### config.mk
export PLATFORM = asap7
export DESIGN_NAME = sram_stream_port
export DESIGN_NICKNAME = d
export VERILOG_FILES = /design/src/rtl/sram_stream_port.sv
export SDC_FILE = /design/constraint.sdc
export NUM_CORES = 1
export LEC_CHECK = 0
export BUFFER_PORTS_ARGS = -buffer_cell BUFx2_ASAP7_75t_R
export CORE_ASPECT_RATIO = 1.4
export CORE_UTILIZATION = 55
export CORNER = WC
export DETAILED_ROUTE_END_ITERATION = 10
export PLACE_DENSITY = 0.86
export SLEW_MARGIN = 5
export SYNTH_ARGS = -nofsm -noshare
export SYNTH_HDL_FRONTEND = slang
export SYNTH_SLANG_ARGS = --single-unit
### constraint.sdc
# times in ps, capacitances in fF
create_clock -name CLK -period 360 [get_ports CLK]
set_clock_uncertainty 5 [all_clocks]
set_input_delay 0 -clock CLK [delete_from_list [all_inputs] [get_ports CLK]]
set_output_delay 0 -clock CLK [all_outputs]
set_load 3 [all_outputs]
### src/rtl/sram_stream_port.sv
// sram_stream_port: merges write and read request streams onto one single-port SRAM and returns read data through a 3-entry response FIFO.
// Define SRAM_PORT_RR_ARB_EN for a round-robin tie-break; otherwise writes win ties.
module sram_stream_port #(
    parameter int numWord     = 1024,
    parameter int numBit      = 32,
    parameter int numWordAddr = $clog2(numWord)
) (
    input  logic                   CLK,
    input  logic                   RSTB,
    input  logic                   wr_valid,
    output logic                   wr_ready,
    input  logic [numWordAddr-1:0] wr_addr,
    input  logic [numBit-1:0]      wr_data,
    input  logic                   rd_valid,
    output logic                   rd_ready,
    input  logic [numWordAddr-1:0] rd_addr,
    output logic                   rsp_valid,
    input  logic                   rsp_ready,
    output logic [numBit-1:0]      rsp_data,
    output logic                   CEB,
    output logic                   WEB,
    output logic [numWordAddr-1:0] A,
    output logic [numBit-1:0]      D,
    input  logic [numBit-1:0]      Q
);
    logic [1:0]        rsp_count, wptr, rptr;
    logic              rd_pend, rd_elig, wr_gnt, rd_gnt, push, pop;
    logic [numBit-1:0] mem [3];

    // Credit counts the in-flight read so a push can never hit a full FIFO.
    assign rd_elig = ({1'b0, rsp_count} + {2'b0, rd_pend}) <= 3'd2;

`ifdef SRAM_PORT_RR_ARB_EN
    logic last_wr;

    always_comb begin
        rd_gnt = RSTB && rd_valid && rd_elig && (!wr_valid || last_wr);
        wr_gnt = RSTB && wr_valid && !(rd_valid && rd_elig && last_wr);
    end

    always_ff @(posedge CLK or negedge RSTB) begin
        if (!RSTB)
            last_wr <= 1'b1;
        else if (wr_gnt || rd_gnt)
            last_wr <= wr_gnt;
    end
`else
    always_comb begin
        wr_gnt = RSTB && wr_valid;
        rd_gnt = RSTB && rd_valid && rd_elig && !wr_valid;
    end
`endif

    assign wr_ready  = wr_gnt;
    assign rd_ready  = rd_gnt;
    assign CEB       = !(wr_gnt || rd_gnt);
    assign WEB       = !wr_gnt;
    assign A         = wr_gnt ? wr_addr : rd_gnt ? rd_addr : '0;
    assign D         = wr_gnt ? wr_data : '0;
    assign push      = rd_pend;
    assign pop       = rsp_valid && rsp_ready;
    assign rsp_valid = rsp_count != 2'd0;
    assign rsp_data  = mem[rptr];

    always_ff @(posedge CLK or negedge RSTB) begin
        if (!RSTB) begin
            rd_pend   <= 1'b0;
            rsp_count <= 2'd0;
            wptr      <= 2'd0;
            rptr      <= 2'd0;
            for (int i = 0; i < 3; i++) mem[i] <= '0;
        end else begin
            rd_pend   <= rd_gnt;
            rsp_count <= rsp_count + {1'b0, push} - {1'b0, pop};
            if (push) begin
                mem[wptr] <= Q;
                wptr      <= (wptr == 2'd2) ? 2'd0 : wptr + 2'd1;
            end
            if (pop)
                rptr <= (rptr == 2'd2) ? 2'd0 : rptr + 2'd1;
        end
    end
endmodule

## Yosys cells after proc, flatten, opt, wreduce, memory -nomap -nowiden

Index checks and enable logic that the tools add are counted.

| operators by class | value |
|---|---|
| muxes and demuxes | 11 |
| magnitude comparators | 4 |
| $add $sub $neg | 5 |
| reduce and logical (&&, ||, !) cells | 11 |
| bitwise operators | 2 |
| equal/unequal tests | 2 |

Operators with widths:

| kind | count |
|---|---|
| $mux W32 | 4 |
| $bwmux W96 | 1 |
| $bmux W32 S2 | 1 |
| $demux W32 S2 | 1 |
| $mux W10 | 2 |
| $ge A3 B3 Y1 const B | 2 |
| $logic_and A1 B1 Y1 | 6 |
| $not A2 Y3 | 2 |
| $add A2 B1 Y2 const B | 2 |
| $eq A2 B2 Y1 const B | 2 |
| $mux W2 | 2 |
| $add A2 B1 Y3 | 1 |
| $le A3 B2 Y1 const B | 1 |
| $logic_not A1 Y1 | 3 |
| $lt A3 B1 Y1 const B | 1 |
| $add A2 B1 Y2 | 1 |
| $reduce_bool A2 Y1 | 1 |
| $sub A2 B1 Y2 | 1 |
| $logic_or A1 B1 Y1 | 1 |

| storage, ports and cells | value |
|---|---|
| output and inout port bits | 79 |
| bits of input ports | 89 |
| register bits after elaboration | 103 |

## Logic depth before layout (Yosys ltp)

Gate-level depths: netlist of the first run.

| depth | value |
|---|---|
| depth after elaboration | 6 |
| depth in mapped cells | 6 |
| mapped depth without buffers | 3 |

## Worst setup path after synthesis of the first run

OpenSTA, ideal clock, no wires.

| timing path | value |
|---|---|
| kind | register to register |
| from | register rd_pend, in the netlist push |
| to | register mem[32] in the netlist's numbering |
| clock period less this slack | 327.4 ps |
| setup time | 34.0 ps |
| data arrival time | 288.4 ps |
| required time | 321.0 ps |
| cell stages (with the launch flop) | 6 |
| setup slack | 32.6 ps |
| path buffers | 2 |
| path through | DFFASRHQNx1 > BUFx6f > INVx2 > AND3x1 > BUFx3 > OA21x2 |

RTL lines:

| element | RTL line | text |
|---|---|---|
| from (decl) | 27 | `logic rd_pend, rd_elig, wr_gnt, rd_gnt, push, pop;` |
| from (signal assigned) | 73 | `rd_pend <= rd_gnt;` |
| to (signal, indexed assignment) | 76 | `mem[wptr] <= Q;` |
| to (decl) | 28 | `logic [numBit-1:0] mem [3];` |

## Worst setup path in the final report of the first run

| timing path | value |
|---|---|
| from | register rptr[0] |
| to | output port rsp_data[19] |

| on the way | value |
|---|---|
| longest elaborated chain between the ends | 4 |

RTL lines:

| element | RTL line | text |
|---|---|---|
| from (decl) | 26 | `logic [1:0] rsp_count, wptr, rptr;` |
| from (signal assigned) | 80 | `rptr <= (rptr == 2'd2) ? 2'd0 : rptr + 2'd1;` |
| $not A2 Y3 (implied by the code) | 63 | `assign rsp_data = mem[rptr];` |
| $bmux W32 S2 | 63 |  |
| $mux W32 (implied by the code) (2 in a row) | 63 |  |
| to (decl) | 19 | `output logic [numBit-1:0] rsp_data,` |

No other way between the ends. The select of a mux whose other input is x is not followed.

==> metrics.md, run 1 <==
| Metric | Value |
|---|---|
| Status | finished with violations |
| Failing checks | hold timing, setup timing |
| Multi-input gate area | 35.2 um2 |
| Num rows | 53 |
| Final setup vio count | 43 |
| Share of the synthesized area in the top cell type | 46.4% |
| CTS root buffer | BUFx4 |
| Port Buffers | 167 |
| Boundary Pins | 168 |
| # nets final | 1074 |
| DR vias | 7853 |
| Drt wl/cell | 2.15 um |
| Clock transition at path regs | 46 ps |
| Slowest CP cell | DFFASRHQNx1 |
| Largest stage delay, worst path | 101 ps |
| Die width | 12.5 um |
| Number of library cell types mapped by synthesis | 23 |
| Via density | 7.17 |
| Synthesis Warnings | 1 |
| Residual DRC | 0 |
| WL final | 2360 um |
| Rel. slew slack | 16.1% |
| Post-synth top area cell | DFFASRHQNx1 |
| Final ANT Viol Nets | 0 |
| Largest net degree at the start of global routing | 83 |
| WP data arrival | 420 ps |
| Clock sinks | 103 |
| Hold WC Path Type | in -> async |
| GPL Wtd Cong | 0.612 |
| Leak pwr | 1120 nW |
| Gate Count Post-Synth | 634 |
| First-pass GRT wire length | 3600 um |
| Pwr per Cell Area | 13400 nW/um2 |
| Critical Path Fanout Max | 21 |
| Commonest cells after routing, fill and taps aside | BUFx2, DFFASRHQNx1, TIEHIx1, INVx1, AO21x1 |
| DR pass1 iterations | 4 |
| Latest clock arrival within the worst-skew pair | 99 ps |
| Fin crit share | 118% |
| Max Freq | 2350 MHz |
| Antenna cells | 0 |
| Total gr overflow | 0 |
| Reg-to-reg slack, setup | 3 ps |
| # fillers | 625 |
| CTS Buf Count | 9 |
| Die footprint | 207 um2 |
| Post-Place Cells | 964 |
| Register area | 39.0 um2 |
| RSZ-0062 raised after global routing | true |
| CTS tree | done |
| Sequential fraction of the synthesis area | 46.4% |
| Finished Layout Cells | 1096 |
| R2R Path Start | push |
| WHS | -0.710 ps |
| Reg2reg path depth | 5 |
| Slew Viols, Final | 0 |
| CP Launch Type | flop |
| Hold Fails Final Rpt | 4 |
| Max Buffers Root-to-Sink | 2 |
| Worst R2R End | mem[21] |
| Die height | 16.6 um |
| Crit. End Element | output port |
| Crit Path Category | reg -> out |
| DRT iter0 DRCs | 163 |
| Post-synthesis instance area | 84.2 um2 |
| Max-Cap Viols | 0 |
| H-tree depth | 3 |
| Most common cell after layout, fill and taps aside | BUFx2 |
| Critical Path, Cell by Cell | BUFx6f > AND2x4 > BUFx12f > AO21x1 > BUFx2 |
| Syn avg cell area | 0.133 um2 |
| Fraction of layout cells with a size suffix above 1 | 44.4% |
| Min cycle time layout | 425 ps |
| Layout area overhead | 34.6% |
| #FFs+latches synth | 103 |
| Final worst setup slack | -65.0 ps |
| Dpl hpwl | 1460 um |
| Core area | 149 um2 |
| Req. time, crit path | 355 ps |
| Vias in the first global route | 7505 |
| Synth top area cells | DFFASRHQNx1, OR4x1, OA21x2 |
| VDD IR max | 0.00615 V |
| Total track usage | 13.3% |
| Initial Util | 56.5% |
| Slew @ Worst Pin | 268 ps |
-- sequential cells by signal, summed over array words and instances (netlist names) --
name and flops:
rptr 2, push 1, rsp_count 2, wptr 2, mem 96
-- layout make-up --
class	instances	share of cell area, %
inverter	103	4.01
sequential	103	34.5
clock inverter	7	0.952
multi-input combinational	353	31.1
tap	106	2.73
tie	103	3.98
timing repair buffer	312	22.0
clock buffer	9	0.811
-- stage by stage --
step	total power [mW]	instance area, um2	util [%]	TNS [ps]	worst slack [ps]
3_3_place_gp	1.27	101	67.7	0	17.4
6_report	1.52	113	76.0	-2227	-65.0
2_1_floorplan	1.12	88.7	-	0	32.6
3_5_place_dp	1.29	101	67.7	0	10.9
4_1_cts	1.49	112	75.0	-1985	-58.8
5_1_grt	1.56	113	76.0	-2896	-77.5
-- layer usage --
layer / routed length (um) / global-route usage (%) / part of all wire, %
M7: 0 / 0 / 0
M6: 0 / 0 / 0
M5: 102 / 4.40 / 4.3
M4: 399 / 5.26 / 17
M3: 1240 / 28.3 / 53
M2: 612 / 26.9 / 26
-- critical path: cells and delay by family (launching register included) --
family	cells	cell delay (ps)
AO/OA/AOI/OAI	1	40
buffers and inverters	3	123
flip-flops	1	101
AND/OR/NAND/NOR	1	46
-- worst max-delay path by stage --
| stage | slack, ps | cells past startpoint | endpoint | startpoint |
|---|---|---|---|---|
| final | -65 | 5 | rsp_data[19] | rptr[0] |
| after floorplan | 33 | 5 | mem[32] | push |
| after global placement | 17 | 4 | wptr[0] | push |
| after CTS | -59 | 6 | rsp_data[24] | rptr[0] |
| after detailed placement | 11 | 3 | mem[65] | wptr[0] |
| after global routing | -77 | 6 | rsp_data[7] | rptr[0] |
-- cells by family after synthesis --
kind of cell    after synthesis  share of synthesized area [%]
compound gates              178                           21.2
buf+inv                     178                           12.4
simple gates                172                           19.6
flops                       103                           46.4
xor+xnor                      2                          0.381
other cells                   1                         0.0519
-- synthesized netlist by cell type, drive strengths merged --
library cell / count
DFFASRHQN: 103
BUF: 75
NAND2: 35
AND4: 35
NOR2: 1
XNOR2: 1
OAI21: 2
XOR2: 1
AO21: 68
AND2: 1
AO32: 10
OA21: 64
AND3: 34
INV: 103
TIEHI: 1
OA211: 33
OR4: 65
OR3: 1
AOI21: 1
-- repair_timing --
| action | 4_1_cts | 5_1_grt |
|---|---|---|
| resized for setup | 43 | 27 |
| gates cloned | 5 | 1 |
| setup buffers | 5 | 1 |
| pin swaps | 15 | 3 |
| endpoints found under the setup margin | 44 | 140 |
| hold endpoints to repair | 196 | 14 |
| hold buffers | 94 | 10 |
-- power breakdown --
part	switching [mW]	leakage [nW]	total, mW	internal, mW
clock	0.0957	25.7	0.141	0.0451
combinational	0.434	846	0.857	0.422
sequential	0.0626	248	0.518	0.455
Power figures use the tool's default switching activity.
==> run 2: changes to the inputs <==
Settings changed: CORE_UTILIZATION 55 to 49, PLACE_DENSITY 0.86 to 0.81.
Clock period 360 ps to 390 ps, I/O delays scaled along.
==> metrics.md, run 2 (same netlist as run 1, synthesis figures left out) <==
| Metric | Value |
|---|---|
| Status | finished with violations (unchanged) |
| Failing checks | setup timing (was hold timing, setup timing) |
| Most common cell after layout, fill and taps aside | BUFx2 (unchanged) |
| Clock sinks | 103 (unchanged) |
| Max Buffers Root-to-Sink | 2 (unchanged) |
| Initial Util | 49.7% (was 56.5%) |
| Min cycle time layout | 419 ps |
| CTS Buf Count | 9 (unchanged) |
| Gr busiest metal | M2 (was M3) |
| Die width | 13.1 um (was 12.5 um) |
| Residual DRC | 0 (unchanged) |
| Num rows | 57 (was 53) |
| Max reg flops | 96 (unchanged) |
| Slew Viols, Final | 0 (unchanged) |
| Hold Fails Final Rpt | 0 (was 4) |
| DR pass1 iterations | 4 (unchanged) |
| Critical Path Fanout Max | 10 (was 21) |
| Layout area overhead | 34.4% (was 34.6%) |
| CTS root buffer | BUFx4 (unchanged) |
| Via density | 6.98 (was 7.17) |
| Fin crit share | 107% |
| Final worst setup slack | -28.9 ps (was -65.0 ps) |
| Final setup vio count | 32 (was 43) |
| Dpl hpwl | 1440 um (was 1460 um) |
| Max Freq | 2390 MHz |
| Crit Path Category | reg -> out (unchanged) |
| DRT iter0 DRCs | 179 (was 163) |
| # nets final | 1074 (unchanged) |
| M2 Use GR | 25.0% (was 26.9%) |
| First-pass GRT wire length | 3490 um (was 3600 um) |
| DR vias | 7709 (was 7853) |
| Pwr per Cell Area | 12300 nW/um2 (was 13400 nW/um2) |
| Grt M3 use | 24.9% (was 28.3%) |
| Port Buffers | 167 (unchanged) |
| Req. time, crit path | 385 ps (was 355 ps) |
| Crit. End Element | output port (unchanged) |
| WP data arrival | 414 ps (was 420 ps) |
| Total gr overflow | 0 (unchanged) |
| Max-Cap Viols | 0 (unchanged) |
| GPL Wtd Cong | 0.610 (was 0.612) |
| Final ANT Viol Nets | 0 (unchanged) |
| Clock transition at path regs | 46 ps (about the same) |
| Boundary Pins | 168 (unchanged) |
| Slew @ Worst Pin | 259 ps (was 268 ps) |
| Largest net degree at the start of global routing | 76 (was 83) |
| Fraction of layout cells with a size suffix above 1 | 43.7% (was 44.4%) |
| M4 Use GR | 4.70% (was 5.26%) |
| VDD IR max | 0.00702 V (was 0.00615 V) |
| Core area | 170 um2 (was 149 um2) |
| Setup TNS | -750 ps (was -2227 ps) |
| Rel. slew slack | 19.0% (was 16.1%) |
| Antenna cells | 0 (unchanged) |
| Commonest cells after routing, fill and taps aside | BUFx2, DFFASRHQNx1, TIEHIx1, INVx1, AO21x1 (unchanged) |
| Latest clock arrival within the worst-skew pair | 98 ps (was 99 ps) |
| Finished Layout Cells | 1104 (was 1096) |
| Leak pwr | 1130 nW (was 1120 nW) |
| Die footprint | 229 um2 (was 207 um2) |
| # fillers | 836 (was 625) |
| Die height | 17.5 um (was 16.6 um) |
| Hold WC Path Type | in -> reg (was in -> async) |
| H-tree depth | 3 (unchanged) |
| Vias in the first global route | 7039 (was 7505) |
| CTS tree | done (unchanged) |
| Total track usage | 11.8% (was 13.3%) |
| WL final | 2230 um (was 2360 um) |
| CP Launch Type | flop (unchanged) |
| Drt wl/cell | 2.02 um (was 2.15 um) |
| Largest Register | mem (unchanged) |
| RSZ-0062 raised after global routing | true (unchanged) |
| Post-Place Cells | 971 (was 964) |
[run 2: cell count changes in the layout (fill, tap and decap cells not counted), sizes merged]
cell / change
INV: -1
BUF: +1
[run 2: final timing paths]
kind	from	to	slack, ps	cells after the start
worst max-delay path	rptr[0]	rsp_data[19]	-29	6
worst min-delay path	Q[7]	mem[71]	3	5
worst max register to register	wptr[1]	mem[67]	10	4
worst min register to register	mem[15]	mem[15]	100	2
max in group asynchronous	RSTB	mem[56]	170	6
min in group asynchronous	RSTB	mem[16]	17	5
[run 2: area by class of cell]
| class | instances | area (um2) | area share, % |
|---|---|---|---|
| inverter | 103 | 4.55 | 4.02 |
| sequential | 103 | 39.0 | 34.5 |
| tie | 103 | 4.51 | 3.98 |
| timing repair buffer | 312 | 24.7 | 21.9 |
| clock inverter | 6 | 1.02 | 0.902 |
| clock buffer | 10 | 1.12 | 0.992 |
| multi-input combinational | 353 | 34.9 | 30.8 |
| tap | 114 | 3.32 | 2.94 |
[run 2: what timing repair did]
action | 4_1_cts | 5_1_grt
pin swaps | 6 | 10
hold buffers | 103 | 5
hold endpoints to repair | 129 | 10
setup buffers | 5 | 1
gates resized for setup | 47 | 12
cloned | 3 | 0
endpoints found under the setup margin | 44 | 58
[run 2: critical path, cell delays in order, from the launching register on]
cell and delay (ps):
DFFASRHQNx1 94, BUFx6f 41, BUFx6f 37, NAND2x1 14, OA211x2 52, AO21x1 36, BUFx2 38
[run 2: routing by layer]
layer	wire length, um	share of wire [%]
M2	661	30
M3	1140	51
M4	344	15
M5	81	3.6
M6	0	0
M7	0	0
[run 2: power by group]
part,switching [mW],internal [mW]
sequential,0.0540,0.420
clock,0.0892,0.0494
combinational,0.386,0.387
total,0.530,0.857
[run 2: stage by stage]
stage	hold slack (ps)	total power [mW]	setup WS [ps]	cell area (um2)	util, %
after floorplan	-33.2	1.04	62.6	88.7	-
after global placement	12.0	1.18	28.7	101	59.5
after detailed placement	11.4	1.19	21.2	101	59.5
after CTS	0.0672	1.38	-28.4	113	66.4
after global routing	1.45	1.43	-42.6	113	66.7
final	2.78	1.39	-28.9	113	66.7
==> run 3: changes to the inputs <==
==> constraint.sdc (replaced) <==
# times in ps, capacitances in fF
create_clock -name CLK -period 390 [get_ports CLK]
set_clock_uncertainty 5 [all_clocks]
set_input_delay 19.5 -clock CLK [delete_from_list [all_inputs] [get_ports CLK]]
set_output_delay 19.5 -clock CLK [all_outputs]
set_load 3 [all_outputs]
==> metrics.md, run 3 (same netlist as run 1, synthesis figures left out) <==
| Metric | Value |
|---|---|
| Final ANT Viol Nets | 0 (unchanged) |
| WP data arrival | 414 ps (about the same) |
| Leak pwr | 1070 nW (was 1130 nW) |
| Die height | 17.5 um (unchanged) |
| Vias in the first global route | 6821 (was 7039) |
| Layout area overhead | 30.9% (was 34.4%) |
| DR pass1 iterations | 4 (unchanged) |
| Max-Cap Viols | 0 (unchanged) |
| # fillers | 907 (was 836) |
| Max Freq | 2280 MHz (was 2390 MHz) |
| Pwr per Cell Area | 12400 nW/um2 (was 12300 nW/um2) |
| Drt wl/cell | 2.01 um (was 2.02 um) |
| Max reg flops | 96 (unchanged) |
| Dpl hpwl | 1440 um (about the same) |
| Crit. End Element | output port (unchanged) |
| Total gr overflow | 0 (unchanged) |
| Die width | 13.1 um (unchanged) |
| Hold WC Path Type | in -> reg (unchanged) |
| RSZ-0062 raised after global routing | true (unchanged) |
| Commonest cells after routing, fill and taps aside | BUFx2, DFFASRHQNx1, TIEHIx1, INVx1, AO21x1 (unchanged) |
| Final worst setup slack | -48.4 ps (was -28.9 ps) |
| Gr busiest metal | M2 (unchanged) |
| Residual DRC | 0 (unchanged) |
| M2 Use GR | 24.6% (was 25.0%) |
| Hold Fails Final Rpt | 0 (unchanged) |
| Max Buffers Root-to-Sink | 2 (unchanged) |
| Die footprint | 229 um2 (unchanged) |
| Slew @ Worst Pin | 205 ps (was 259 ps) |
| Clock transition at path regs | 50 ps (was 46 ps) |
| Slew Viols, Final | 0 (unchanged) |
| Req. time, crit path | 366 ps (was 385 ps) |
| Total track usage | 11.4% (was 11.8%) |
| CTS tree | done (unchanged) |
| Setup TNS | -1511 ps (was -750 ps) |
| Grt M3 use | 23.7% (was 24.9%) |
| Via density | 6.80 (was 6.98) |
| Latest clock arrival within the worst-skew pair | 97 ps (was 98 ps) |
| Rel. slew slack | 35.9% (was 19.0%) |
| VDD IR max | 0.00702 V (about the same) |
| Largest Register | mem (unchanged) |
| Critical Path Fanout Max | 6 (was 10) |
| Fin crit share | 112% (was 107%) |
| Port Buffers | 167 (unchanged) |
| DRT iter0 DRCs | 250 (was 179) |
| WL final | 2140 um (was 2230 um) |
| M4 Use GR | 5.00% (was 4.70%) |
| CP Launch Type | flop (unchanged) |
| Min cycle time layout | 438 ps (was 419 ps) |
| Antenna cells | 0 (unchanged) |
| Most common cell after layout, fill and taps aside | BUFx2 (unchanged) |
| Status | finished with violations (unchanged) |
| GPL Wtd Cong | 0.601 (was 0.610) |
| Core area | 170 um2 (unchanged) |
| Crit Path Category | reg -> out (unchanged) |
| Fraction of layout cells with a size suffix above 1 | 41.7% (was 43.7%) |
| CTS Buf Count | 9 (unchanged) |
| H-tree depth | 3 (unchanged) |
| Failing checks | setup timing (unchanged) |
| Clock sinks | 103 (unchanged) |
| WHS | 10.8 ps (was 2.78 ps) |
| CTS root buffer | BUFx4 (unchanged) |
| DR vias | 7266 (was 7709) |
| Num rows | 57 (unchanged) |
| Initial Util | 49.7% (unchanged) |
| Largest net degree at the start of global routing | 66 (was 76) |
| First-pass GRT wire length | 3370 um (was 3490 um) |
| Boundary Pins | 168 (unchanged) |
| # nets final | 1038 (was 1074) |
| Final setup vio count | 42 (was 32) |
-- run 3: cell types whose count changed in the layout (fill, tap and decap cells not counted) --
cell / delta
BUFx2: -41
BUFx3: +5
INVx3: +3
CKINVDCx5p33: -2
BUFx10: -1
BUFx12f: -1
BUFx5: +1
BUFx6f: +1
CKINVDCx6p67: +1
INVx4: -1
INVx5: -1
NAND2x1: -1
NAND2x2: +1
-- run 3: layout make-up --
type                    instances  area, um2  share of cell area, %
flip-flops and latches        103       39.0                   35.4
inverters                     103       4.55                   4.13
clock inverters                 6      0.758                  0.688
well taps                     114       3.32                   3.02
repair buffers                276       22.1                   20.1
tie cells                     103       4.51                   4.09
multi-input cells             353       34.9                   31.7
clock buffers                  10      0.991                  0.900
-- run 3: critical path, stage by stage, from the launching register on --
cell and delay, ps:
DFFASRHQNx1 97, BUFx6f 41, BUFx2 39, NAND2x1 14, OA211x2 53, AO21x1 35
BUFx2 37
-- run 3: path summary, 6_finish.rpt --
check	from	to	slack, ps	depth (start not counted)
max	rptr[0]	rsp_data[18]	-48	6
min	Q[27]	mem[27]	11	4
max reg2reg	push	wptr[0]	17	5
min reg2reg	mem[22]	mem[22]	100	2
max in group asynchronous	RSTB	mem[26]	138	5
min in group asynchronous	RSTB	mem[43]	20	4
-- run 3: per-layer routing --
metal	wire [um]	share of wire [%]	up-vias
M1	-	-	2722
M2	654	31	3852
M3	1080	50	620
M4	331	15	70
M5	76	3.5	2
M6	0	0	0
M7	0	0	-
-- run 3: repair_timing --
item,4_1_cts,5_1_grt
setup buffers,4,0
hold endpoints to repair,136,1
gates resized for setup,55,11
endpoints found under the setup margin,44,44
cloned,2,0
pin swaps,13,1
hold buffers,69,1
-- run 3: per-stage QoR --
stage / instances / util (%) / power [mW] / cell area, um2 / setup WS, ps
after CTS: 1067 / 64.8 / 1.36 / 110 / -46.4
after floorplan: 736 / - / 1.04 / 88.7 / 60.3
after global placement: 976 / 59.8 / 1.18 / 101 / 34.4
after detailed placement: 976 / 59.8 / 1.19 / 101 / 28.5
after global routing: 1068 / 65.0 / 1.42 / 110 / -64.1
final: 1068 / 65.0 / 1.37 / 110 / -48.4
-- run 3: power breakdown --
part           switching (mW)  internal, mW
clock network          0.0852        0.0418
registers              0.0542         0.420
logic                   0.381         0.388
total                   0.520         0.850
